===== config.mk =====
export PLATFORM = asap7
export DESIGN_NAME = uart_baud_gen
export DESIGN_NICKNAME = d
export VERILOG_FILES = /design/src/rtl/uart_baud_gen.sv
export SDC_FILE = /design/constraint.sdc
export NUM_CORES = 1
export LEC_CHECK = 0
export BUFFER_PORTS_ARGS = -buffer_cell BUFx4_ASAP7_75t_R
export CAP_MARGIN = 20
export CORE_AREA = 1 1 11.3 10.5
export CORNER = WC
export CTS_CLUSTER_SIZE = 14
export DETAILED_ROUTE_END_ITERATION = 8
export DIE_AREA = 0 0 12.3 11.5
export PLACE_DENSITY = 0.82
export SYNTH_ARGS = -nofsm -noshare
export SYNTH_HDL_FRONTEND = slang
export SYNTH_SLANG_ARGS = --single-unit

===== constraint.sdc =====
# times in ps, capacitances in fF
create_clock -name clk -period 770 [get_ports clk]
set_clock_uncertainty 5 [all_clocks]
set_input_delay 192.5 -clock clk [delete_from_list [all_inputs] [get_ports clk]]
set_output_delay 192.5 -clock clk [all_outputs]
set_load 10 [all_outputs]

===== src/rtl/uart_baud_gen.sv =====
// Fractional-N baud generator: oversample tick plus baud tick every OVERSAMPLE-th
// oversample tick, with divisor-change detection, count enable and mid-bit resync.
module uart_baud_gen #(
  parameter int DIV_W      = 16,
  parameter int FRAC_W     = 4,
  parameter int OVERSAMPLE = 16
) (
  input  logic              clk,
  input  logic              rst,
  input  logic              en,
  input  logic [DIV_W-1:0]  div_int,
  input  logic [FRAC_W-1:0] div_frac,
  input  logic              resync,
  output logic              tick_os,
  output logic              tick_baud,
  output logic              div_changed
);

  localparam int OS_W = (OVERSAMPLE > 1) ? $clog2(OVERSAMPLE) : 1;
  localparam logic [OS_W-1:0] OS_LAST = OS_W'(OVERSAMPLE - 1);
  localparam logic [OS_W-1:0] OS_HALF = OS_W'(OVERSAMPLE / 2);

  logic [DIV_W-1:0]  sh_int_reg,  sh_int_next;
  logic [FRAC_W-1:0] sh_frac_reg, sh_frac_next;
  logic [DIV_W-1:0]  cnt_reg,     cnt_next;
  logic [FRAC_W-1:0] acc_reg,     acc_next;
  logic [OS_W-1:0]   os_cnt_reg,  os_cnt_next;
  logic              div_changed_reg, div_changed_next;

  logic              active;
  logic              cnt_zero;
  logic              div_diff;
  logic [FRAC_W:0]   acc_sum;
  logic [DIV_W-1:0]  reload_in;
  logic [DIV_W-1:0]  reload_sh;

  assign active    = (sh_int_reg != '0);
  assign cnt_zero  = (cnt_reg == '0);
  assign div_diff  = ({div_int, div_frac} != {sh_int_reg, sh_frac_reg});
  assign acc_sum   = {1'b0, acc_reg} + {1'b0, sh_frac_reg};
  assign reload_in = (div_int == '0) ? '0 : div_int - DIV_W'(1);
  assign reload_sh = (sh_int_reg == '0) ? '0 : sh_int_reg - DIV_W'(1);

  assign tick_os     = !rst && en && active && cnt_zero;
  assign tick_baud   = tick_os && (os_cnt_reg == OS_LAST);
  assign div_changed = div_changed_reg;

  always_comb begin
    sh_int_next      = sh_int_reg;
    sh_frac_next     = sh_frac_reg;
    cnt_next         = cnt_reg;
    acc_next         = acc_reg;
    os_cnt_next      = os_cnt_reg;
    div_changed_next = 1'b0;
    if (div_diff) begin
      // A new divisor always wins: restart phase cleanly from the new value.
      sh_int_next      = div_int;
      sh_frac_next     = div_frac;
      cnt_next         = reload_in;
      acc_next         = '0;
      os_cnt_next      = '0;
      div_changed_next = 1'b1;
    end else if (resync) begin
      cnt_next    = reload_sh;
      acc_next    = '0;
      os_cnt_next = OS_HALF;
    end else if (en && active) begin
      if (cnt_zero) begin
        // Fractional carry stretches the following interval by one cycle.
        acc_next    = acc_sum[FRAC_W-1:0];
        cnt_next    = sh_int_reg - DIV_W'(1) + DIV_W'(acc_sum[FRAC_W]);
        os_cnt_next = (os_cnt_reg == OS_LAST) ? '0 : os_cnt_reg + OS_W'(1);
      end else begin
        cnt_next = cnt_reg - DIV_W'(1);
      end
    end
  end

  always_ff @(posedge clk) begin
    if (rst) begin
      sh_int_reg      <= div_int;
      sh_frac_reg     <= div_frac;
      cnt_reg         <= reload_in;
      acc_reg         <= '0;
      os_cnt_reg      <= '0;
      div_changed_reg <= 1'b0;
    end else begin
      sh_int_reg      <= sh_int_next;
      sh_frac_reg     <= sh_frac_next;
      cnt_reg         <= cnt_next;
      acc_reg         <= acc_next;
      os_cnt_reg      <= os_cnt_next;
      div_changed_reg <= div_changed_next;
    end
  end

endmodule


# ---- Word-level counts from Yosys, hierarchy flattened
# Cells that the tools add are included.
dict set report totals {
  register_bits 45
  inputBits 24
  out_inout_bits 3
  word_cells 49
}
dict set report op_classes {
  n_addsub 6
  eq_ne 2
  n_mux 16
  n_reduce_logical 18
}
# cell n
set op_table {}
lappend op_table {{two-way mux 16 bit} 9}
lappend op_table {{zero test 16 bit} 3}
lappend op_table {{subtractor 16 x 1 -> 16 bit (second input constant)} 3}
lappend op_table {{two-way mux 4 bit} 6}
lappend op_table {{!= test 20 bit} 1}
lappend op_table {{adder 16 x 1 -> 16 bit} 1}
lappend op_table {{nonzero test 16 bit} 1}
lappend op_table {{nonzero test 2 bit} 3}
lappend op_table {{adder 4 x 4 -> 5 bit} 1}
lappend op_table {{logical AND 1 bit} 5}
lappend op_table {{adder 4 x 1 -> 4 bit (second input constant)} 1}
lappend op_table {{== test 4 bit (second input constant)} 1}
lappend op_table {{AND reduction 2 bit} 2}
lappend op_table {{nonzero test 4 bit} 1}
lappend op_table {{OR reduction 3 bit} 1}
lappend op_table {{OR reduction 2 bit} 1}
lappend op_table {{zero test 1 bit} 1}
lappend op_table {{two-way mux 1 bit} 1}

# ---- Logic depth before layout (Yosys ltp)
# Gate-level depths: netlist (run 1).
dict set report logic_depth {
  depth_word 7
  mapped_depth 10
  mapped_depth_nobuf 9
}

# ---- Least setup slack after synthesis (run 1)
# OpenSTA, ideal clock, no wires.
dict set report synth_path {
  kind {register to output}
  start {register sh_int_reg[4]}
  end {output port tick_baud}
  arrival_time_ps 490.8
  required_ps 572.5
  setup_slack_ps 81.7
  path_stages_with_launch 8
  path_buffers 0
  path_cell_list {DFFHQNx1 > AND5x2 > AND4x1 > AO21x1 > OR2x2 > OR4x1 > OR3x1 > INVx1}
}
dict set report synth_via {
  elab_chain_cells 4
}
# element line
set synth_rtl {}
lappend synth_rtl {{start, declared} 23} ;# logic [DIV_W-1:0] sh_int_reg, sh_int_next;
lappend synth_rtl {{start signal, assigned} 81} ;# sh_int_reg <= div_int;
lappend synth_rtl {{start signal, assigned} 88} ;# sh_int_reg <= sh_int_next;
lappend synth_rtl {{nonzero test 16 bit} 37} ;# assign active = (sh_int_reg != '0);
lappend synth_rtl {{logical AND 1 bit (2 in series)} 44} ;# assign tick_os = !rst && en && active && cnt_zero;
lappend synth_rtl {{logical AND 1 bit} 45} ;# assign tick_baud = tick_os && (os_cnt_reg == OS_LAST);
lappend synth_rtl {{end, declared} 15} ;# output logic tick_baud,
# Every way passes these cells.

# ---- Worst setup path after layout (run 1)
dict set report layout_path {
  start {register cnt_reg[7]}
  end {output port tick_baud}
}
dict set report layout_via {
  elab_chain_cells 3
}
# element line
set layout_rtl {}
lappend layout_rtl {{start, declared} 25} ;# logic [DIV_W-1:0] cnt_reg, cnt_next;
lappend layout_rtl {{start signal, assigned} 83} ;# cnt_reg <= reload_in;
lappend layout_rtl {{start signal, assigned} 90} ;# cnt_reg <= cnt_next;
lappend layout_rtl {{zero test 16 bit} 38} ;# assign cnt_zero = (cnt_reg == '0);
lappend layout_rtl {{logical AND 1 bit} 44}
lappend layout_rtl {{logical AND 1 bit} 45}
# Every way passes these cells.

==> impl_results.md, run 1 <==
- 1st-iter DRT viols: around 100
- Avg Inst Size Synth: 0.1277 sq um
- DPL Wire Length: 867.1 microns
- Worst-Skew Late Latency: 86 ps
- WP data arrival: roughly 560 ps
- Seq/Total Area, Yosys: 23.73%
- Netlist cell types: 39
- DRT antenna net count: 0
- Synth-to-layout area growth: 8.123%
- Worst Hold End: cnt_reg[11]$_DFFE_PP_
- IO buf count: 26
- Layout Utilization: 63.47%
- Clock Power Share: 24.6%
- CP max FO: 4
- WL M2: 408 microns
- Share of the clock period used by the worst path: 98.08%
- CTS Hold Bufs: 0
- Ys flop type: DFFHQNx1
- MaxCap Viol Count: 0
- DIE WIDTH: 12.30 microns
- PwrDens: 1968 mW/mm^2
- Clock Sink Count: 45
- CP Launch Type: flip-flop
- Setup violations, final: 0
- WL M3: 570 microns
- Max_slew headroom: about 57%
- Setup crit end kind: output port
- Htree depth: 2
- Max stage delay on crit path: 93 ps
- DR pass1 iterations: 4
- Largest net degree at the start of global routing: 15
- Leak: 682.6 nW
- Worst Path Required: 573 ps
- Num CTS Buffers: 5
- Sw Ratio: 29.37%
- Critical path cell sequence: AND4x1 -> AND5x2 -> NAND2x1 -> OR2x2 -> OR4x1 -> OR3x1 -> INVx1 -> BUFx4
- Vias: 3,953
- WHS: about 92 ps
- Clock buffer depth: 2
- Reported net switching power: around 0.035 mW
- Run status: finished, final reports clean
- Minimum clock period after layout: roughly 760 ps
- Wirelength, routed: 1.124 mm
- Max IR drop VDD: 0.6537 mV
- Slew at the pin with the worst max-slew slack: 137.5 ps
- Worst min-delay path class: reg2reg
- Die Ht: 11.50 microns
- Final Hold Fails: 0
- Slew Limit Fails: 0
- First-pass GRT wire length: 1.766 mm
- Gpl congestion: 0.5777
- Async set-reset flop share out of synthesis: 0%
- Mapped cell area: 55.29 sq um
- Row count: 34
- DRC Markers: 0
- Logic gate share of total power: 26.3%
- Int Pwr: about 0.08 mW
- Cell depth of the worst hold path: 1
- Reg2reg end: cnt_reg[2]$_DFFE_PP_
- CTS tree: built
- Number of top-level pins: 27
- Routed wire per std cell: 2.133 microns
- Worst-path clk slew: about 67 ps
- Beginning of the worst hold path: cnt_reg[11]$_DFFE_PP_
- Post-synthesis instance total: between 400 and 500
- Vias in the first global route: 3,694
- Root Driver: BUFx2
- R2R Setup Slk: 140 ps
- Drt via density: between 7 and 8
- Reg power frac: 49.1%
- Overflow after GRT: 0
- Yosys reg bits: 45
- CORE AREA: 94.19 sq um
- Initial core utilization: 58.70%
- WS Path Type: reg2out
- Number of nets in the layout: a little under 500
- Worst setup path startpoint: cnt_reg[7]$_DFFE_PP_
- Yosys warnings: 1
- Fillers: 467
- Routed M4 length: 118 microns
- F_max: 1324 MHz
- Antenna diodes: 0
- Die area: 141.5 sq um
- Reg-to-Reg Start: sh_int_reg[8]$_DFFE_PP_
- Post-synth net total: 459
- Worst reg2reg path depth: 8
- Slowest CP cell: DFFHQNx1
- Share of cells above drive strength 1: 45.32%
- GRT Total Usage: 9.544%
[layout make-up]
type	count	area, sq um	share of cell area [%]
multi-input combinational	322	37.78	63.20
sequential	45	13.12	21.95
timing repair buffer	60	5.132	8.585
tap	68	1.983	3.317
inverter	24	1.050	1.756
clock buffer	6	0.5686	0.9512
clock inverter	2	0.1458	0.2439
[per-layer routing]
layer / GRT usage, % / part of all wire (%)
M7: 0 / 0
M6: 0 / 0
M5: 1.992 / 2.4
M4: 2.468 / 10
M3: 20.09 / 51
M2: 21.63 / 36
[critical path: cells and delay by family (launching register included)]
family        cells  cell delay, ps
flops             1              93
buf+inv           2              64
simple gates      6             314
[cell usage after synthesis (13+ instances only)]
library cell  count  share of area (%)
DFFHQNx1         45                 24
NAND2x1          22                3.5
OR3x1            16                2.5
AND3x1           24                3.8
OR4x1            13                2.4
BUFx2            29                3.8
AOI21x1          16                3.4
XNOR2x2          48                 14
XOR2x2           17                4.9
OA21x2           13                2.4
AND2x2           28                4.4
OR2x2            15                2.4
INVx1            24                1.9
AND4x1           19                3.5
[metrics by stage]
stage                     power [mW]  worst slack (ps)  TNS [ps]  cells  instance area (sq um)
after CTS                     0.1169            0.9556         0    516                  58.73
after global placement       0.08834             74.20         0    497                  57.21
after detailed placement     0.08868             68.13         0    497                  57.21
final                         0.1176             14.76         0    527                  59.78
after global routing          0.1206            -1.776    -1.776    527                  59.78
after floorplan              0.08423             81.71         0    433                  55.29
[power groups by stage]
stage	Sequential, mW	Combinational, mW	Clock [mW]
after CTS	0.0577	0.0300	0.0292
after global placement	0.0605	0.0278	0
after floorplan	0.0600	0.0242	0
after global routing	0.0580	0.0321	0.0305
after detailed placement	0.0606	0.0281	0
final	0.0578	0.0309	0.0289
[repair_timing]
action / 4_1_cts / 5_1_grt
pin swaps: 0 / 1
cloned: 0 / 1
setup buffers: 11 / 10
gates resized for setup: 0 / 3
setup endpoints to repair: 1 / 1
[layout by cell type, fill, tap and decap left out, types with 3 or more instances in the layout]
cell and count:
AO221x1 5, AOI21x1 16, OA211x2 9, XNOR2x2 48
AO21x1 12, NAND2x1 22, INVx1 24, OR3x1 16
OA21x2 13, AND4x1 17, XOR2x2 17, AO32x1 3
AND2x2 28, BUFx4 26, OR2x2 15, XNOR2x1 4
NOR3x1 3, AND3x1 24, AOI22x1 5, OR4x1 13
DFFHQNx1 45, AND5x1 8, NOR2x1 12, OAI21x1 11
BUFx2 39
[worst max-delay path by stage]
stage | cells after the start | to | slack, ps
final | 8 | tick_baud | 15
after global routing | 8 | tick_baud | -2
after CTS | 8 | tick_baud | 1
after detailed placement | 8 | cnt_reg[2]$_DFFE_PP_ | 68
after global placement | 8 | cnt_reg[2]$_DFFE_PP_ | 74
after floorplan | 7 | tick_baud | 82
[cells by family after synthesis]
logic type	synth area share (%)
flip-flops	23.73
XOR/XNOR	20.12
adder cells (fa/ha/maj)	0.9757
AND/OR/NAND/NOR	28.69
buffers and inverters	8.518
AO/OA/AOI/OAI	17.96
No activity file was read; power rests on OpenSTA's default activity.
==> run 2: changes to the inputs <==
--- a/config.mk
+++ b/config.mk
@@ -13,6 +13,7 @@
 export DETAILED_ROUTE_END_ITERATION = 8
 export DIE_AREA = 0 0 12.3 11.5
 export PLACE_DENSITY = 0.82
+export SETUP_SLACK_MARGIN = 2.0
 export SYNTH_ARGS = -nofsm -noshare
 export SYNTH_HDL_FRONTEND = slang
 export SYNTH_SLANG_ARGS = --single-unit
==> constraint.sdc (replaced) <==
# times in ps, capacitances in fF
create_clock -name clk -period 770 [get_ports clk]
set_clock_uncertainty 5 [all_clocks]
set_input_delay 154 -clock clk [delete_from_list [all_inputs] [get_ports clk]]
set_output_delay 154 -clock clk [all_outputs]
set_load 10 [all_outputs]
==> impl_results.md, run 2 (synthesis results as in run 1) <==
- Run status: finished, final reports clean
- GRT Total Usage: 9.302%
- Worst reg2reg path depth: 8
- Vias in the first global route: 3,562
- Vias: 3,881
- F_max: 1342 MHz
- Initial core utilization: 58.70%
- Fillers: 456
- Number of top-level pins: 27
- DRT antenna net count: 0
- DR pass1 iterations: 4
- DPL Wire Length: between 800 and 900 microns
- Synth-to-layout area growth: 6.910%
- WP data arrival: 586 ps
- Worst Slack Setup Final: 24.64 ps
- IO buf count: 26
- Die Ht: 11.50 microns
- Number of nets in the layout: approximately 470
- Worst min-delay path class: in2reg
- Multi-input gate area: 37.47 sq um
- Max IR drop VDD: 0.7704 mV
- PwrDens: ~2200 mW/mm^2
- CTS tree: built
- Max_slew headroom: 55.85%
- CORE AREA: 94.19 sq um
- Drt via density: 7.551
- CTS Hold Bufs: 0
- 1st-iter DRT viols: 99
- Cell depth of the worst hold path: 1
- Row count: 34
- Most frequent cells in the layout: XNOR2x2 (48), DFFHQNx1 (44), AND2x2 (28), BUFx2 (27), BUFx4 (26)
- Routed M4 length: 120 microns
- R2R Setup Slk: 150 ps
- Overflow after GRT: 0
- Share of cells above drive strength 1: between 40% and 50%
- Num CTS Buffers: 5
- Worst-Skew Late Latency: 86 ps
- Antenna diodes: 0
- Setup TNS: 0 ps
- DRC Markers: 0
- CP max FO: 7
- Final std cells w/o fill: ~510
- Worst-path clk slew: 69 ps
- Commonest non-fill, non-tap cell in the layout: XNOR2x2
- Wirelength, routed: 1.080 mm
- Beginning of the worst hold path: div_frac[1]
- WS Path Type: reg2out
- WHS: 66.98 ps
- Clock buffer depth: 2
- Slew Limit Fails: 0
- RSZ-0062 raised after global routing: false
- Slew at the pin with the worst max-slew slack: 141.3 ps
- Placed cell area: 56.56 sq um
- Setup violations, final: 0
- Gpl congestion: 0.5852
- Die area: about 140 sq um
- Reg2reg end: cnt_reg[2]$_DFFE_PP_
- Reg-to-Reg Start: sh_int_reg[3]$_DFFE_PP_
- Root Driver: BUFx2
- Storage element area: 13.14 sq um
- Largest net degree at the start of global routing: 15
- Worst Path Required: 611 ps
- Clock Sink Count: 45
- WL M2: 398 microns
- MaxCap Viol Count: 0
- DIE WIDTH: 12.30 microns
- Final instance area: 59.11 sq um
- Routed wire per std cell: 2.101 microns
- Worst Hold End: sh_frac_reg[1]$_DFFE_PP_
- Htree depth: 2
- Final Hold Fails: 0
- WL M3: 540 microns
- First-pass GRT wire length: approximately 1.7 mm
- Post-place setup slack: 109.2 ps
- Share of the clock period used by the worst path: 96.80%
- Setup crit end kind: output port
- CP Launch Type: flip-flop
- Placed Cells: 488
- Leak: 675.9 nW
- Minimum clock period after layout: 745.4 ps
- Top layer reached by signal wires: M5
==> run 2: power breakdown <==
| part | switching [mW] | total, mW | leakage (nW) | internal [mW] |
|---|---|---|---|---|
| logic | 0.0117 | 0.0288 | 516 | 0.0166 |
| registers | 0.00411 | 0.0592 | 137 | 0.0549 |
| clock network | 0.0181 | 0.0421 | 23.1 | 0.0240 |
==> run 2: final cells by class <==
cell class / instances / area share [%]
tap: 68 / 3.355
multi-input combinational: 321 / 63.39
sequential: 45 / 22.23
timing repair buffer: 48 / 7.203
inverter: 24 / 1.776
clock buffer: 8 / 2.047
==> run 2: through the flow <==
stage / util [%] / power [mW]
after floorplan: - / 0.08423
after global placement: 60.05 / 0.08776
after detailed placement: 60.05 / 0.08822
after CTS: 61.41 / 0.1293
after global routing: 62.76 / 0.1334
final: 62.76 / 0.1301
==> run 2: metal layers <==
layer	GRT usage, %	vias to the layer above
M1	-	1516
M2	22.36	2088
M3	18.76	253
M4	2.326	24
M5	1.675	0
M6	0	0
M7	0	-
==> run 2: critical path, stage by stage (launching register included) <==
cell      delay, ps
DFFHQNx1        126
AND4x1           61
AND5x1           76
NAND2x1          27
OR2x2            42
OR4x1            59
OR3x1            46
INVx1            13
BUFx4            50
==> run 2: worst max-delay path by stage <==
stage	slack (ps)	depth (start not counted)	start	endpoint
floorplan	120	7	sh_int_reg[4]$_DFFE_PP_	tick_baud
global placement	114	8	cnt_reg[0]$_DFFE_PP_	tick_baud
detailed placement	109	8	cnt_reg[0]$_DFFE_PP_	tick_baud
CTS	2	8	cnt_reg[0]$_DFFE_PP_	tick_baud
global route	3	8	cnt_reg[9]$_DFFE_PP_	tick_baud
finish	25	8	cnt_reg[9]$_DFFE_PP_	tick_baud
==> run 2: timing repair <==
item                                    in CTS  in global routing
gates resized for setup                      0                  2
setup buffers                                1                 17
endpoints found under the setup margin       1                  1
==> run 3: changes to the inputs <==
--- a/config.mk
+++ b/config.mk
@@ -7,12 +7,12 @@
 export LEC_CHECK = 0
 export BUFFER_PORTS_ARGS = -buffer_cell BUFx4_ASAP7_75t_R
 export CAP_MARGIN = 20
-export CORE_AREA = 1 1 11.3 10.5
+export CORE_AREA = 1 1 15.5 14.2
 export CORNER = WC
 export CTS_CLUSTER_SIZE = 14
 export DETAILED_ROUTE_END_ITERATION = 8
-export DIE_AREA = 0 0 12.3 11.5
-export PLACE_DENSITY = 0.82
+export DIE_AREA = 0 0 16.5 15.2
+export PLACE_DENSITY = 0.5
 export SETUP_SLACK_MARGIN = 2.0
 export SYNTH_ARGS = -nofsm -noshare
 export SYNTH_HDL_FRONTEND = slang
==> impl_results.md, run 3 (synthesis results as in run 1) <==
- Overflow after GRT: 0
- Beginning of the worst hold path: div_frac[1]
- CP bufs+invs: 2
- Num CTS Buffers: 5
- Gpl congestion: 0.5516
- Layout Utilization: between 30% and 40%
- Share of the clock period used by the worst path: 97.39%
- Htree depth: 2
- Storage element area: 13.12 sq um
- Sw Ratio: 28.49%
- Routed wire per std cell: roughly 2.2 microns
- Die Ht: between 15 and 20 microns
- Top delay family on crit path: simple AND/OR/NAND/NOR gates
- DR pass1 iterations: 4
- MaxCap Viol Count: 0
- Worst-path clk slew: 43 ps
- Placed cell area: 57.37 sq um
- Worst Path Required: around 610 ps
- Max stage delay on crit path: 104 ps
- First-pass GRT wire length: 1.813 mm
- Setup TNS: 0 ps
- Final Hold Fails: 0
- Initial core utilization: 29.48%
- Slew Limit Fails: 0
- Clock buffer depth: 2
- Final instance area: 59.18 sq um
- Slew at the pin with the worst max-slew slack: 141.7 ps
- Die area: approximately 250 sq um
- Synth-to-layout area growth: 7.042%
- Reg-to-Reg Start: sh_int_reg[10]$_DFFE_PP_
- Antenna diodes: 0
- Number of top-level pins: 27
- Worst setup path startpoint: cnt_reg[3]$_DFFE_PP_
- Minimum clock period after layout: 749.9 ps
- Root Driver: BUFx4
- IO buf count: 26
- Max IR drop VDD: 0.7151 mV
- Int Pwr: 0.08712 mW
- Slowest CP cell: DFFHQNx1
- Commonest non-fill, non-tap cell in the layout: XNOR2x2
- Share of cells above drive strength 1: 42.50%
- Number of nets in the layout: 465
- Wirelength, routed: 1.198 mm
- Critical path cell sequence: AND4x1 -> AND5x1 -> NAND2x1 -> OR2x2 -> OR4x1 -> OR3x1 -> INVx1 -> BUFx4
- Multi-input gate area: 37.46 sq um
- DRT antenna net count: 0
- PwrDens: 2074 mW/mm^2
- CP Launch Type: flip-flop
- Most frequent cells in the layout: XNOR2x2 (48), DFFHQNx1 (45), BUFx4 (31), AND2x2 (28)
- Max_slew headroom: 55.71%
- Vias: 3,778
- Reported net switching power: between 0.03 and 0.04 mW
- CTS tree: built
- F_max: 1334 MHz
- Clock Sink Count: 45
- Setup violations, final: 0
- RSZ-0062 raised after global routing: false
- Vias in the first global route: 3,332
- CORE AREA: 187.6 sq um
- Run status: finished, final reports clean
- Largest net degree at the start of global routing: 15
- Reg power frac: a little under 50%
- CP max FO: 6
- Clock Power Share: ~29%
- DIE WIDTH: 16.50 microns
- DPL Wire Length: around 970 microns
- Drt via density: 7.049
- Logic gate share of total power: 22.9%
- Fillers: 860
- WS Path Type: reg2out
- Row count: 48
- Worst-Skew Late Latency: 87 ps
- Worst min-delay path class: in2reg
- 1st-iter DRT viols: roughly 130
- R2R Setup Slk: 157 ps
- Leak: 661.8 nW
- WP data arrival: 591 ps
- DRC Markers: 0
- Setup crit end kind: output port
- GRT Total Usage: ~5.9%
==> run 3: cell types whose count changed in the layout (fill, tap and decap cells not counted), sizes merged <==
cell | before | now
BUF | 56 | 49
INV | 24 | 25
==> run 3: metal layers <==
metal	track usage, %	wire (microns)	vias up
M7	0	0	-
M6	0	0	0
M5	1.641	28	0
M4	1.477	66	20
M3	11.14	565	149
M2	14.49	538	2108
M1	-	-	1501
==> run 3: final timing paths <==
kind	to	cells past startpoint
hold / removal	sh_frac_reg[1]$_DFFE_PP_	1
hold reg to reg	cnt_reg[4]$_DFFE_PP_	1
setup / recovery	tick_baud	8
setup reg to reg	cnt_reg[2]$_DFFE_PP_	7
==> run 3: final cells by class <==
type | instances | share of cell area [%]
tap | 96 | 4.730
inverter | 24 | 1.774
sequential | 45 | 22.17
clock inverter | 1 | 0.1725
clock buffer | 7 | 1.404
multi-input combinational | 321 | 63.29
timing repair buffer | 42 | 6.455
==> run 3: what timing repair did <==
item | CTS | global route
gates resized for setup | 0 | 0
pin swaps | 0 | 0
hold buffers | 0 | 0
setup buffers | 1 | 11
endpoints found under the setup margin | 1 | 1
==> run 3: power by group through the flow <==
| stage | logic [mW] | registers [mW] | clock network (mW) |
|---|---|---|---|
| 6_report | 0.0282 | 0.0592 | 0.0354 |
| 5_1_grt | 0.0294 | 0.0595 | 0.0375 |
| 4_1_cts | 0.0270 | 0.0596 | 0.0361 |
| 3_5_place_dp | 0.0267 | 0.0616 | 0 |
| 3_3_place_gp | 0.0267 | 0.0617 | 0 |
| 2_1_floorplan | 0.0242 | 0.0600 | 0 |
==> run 3: stage by stage <==
step,std cells,hold WS (ps),power (mW),setup slack (ps)
after floorplan,433,79.36,0.08423,120.2
after global placement,516,87.24,0.08838,104.1
after detailed placement,516,85.97,0.08839,102.8
after CTS,525,68.27,0.1227,3.777
after global routing,536,64.83,0.1264,2.147
final,536,71.17,0.1227,20.10
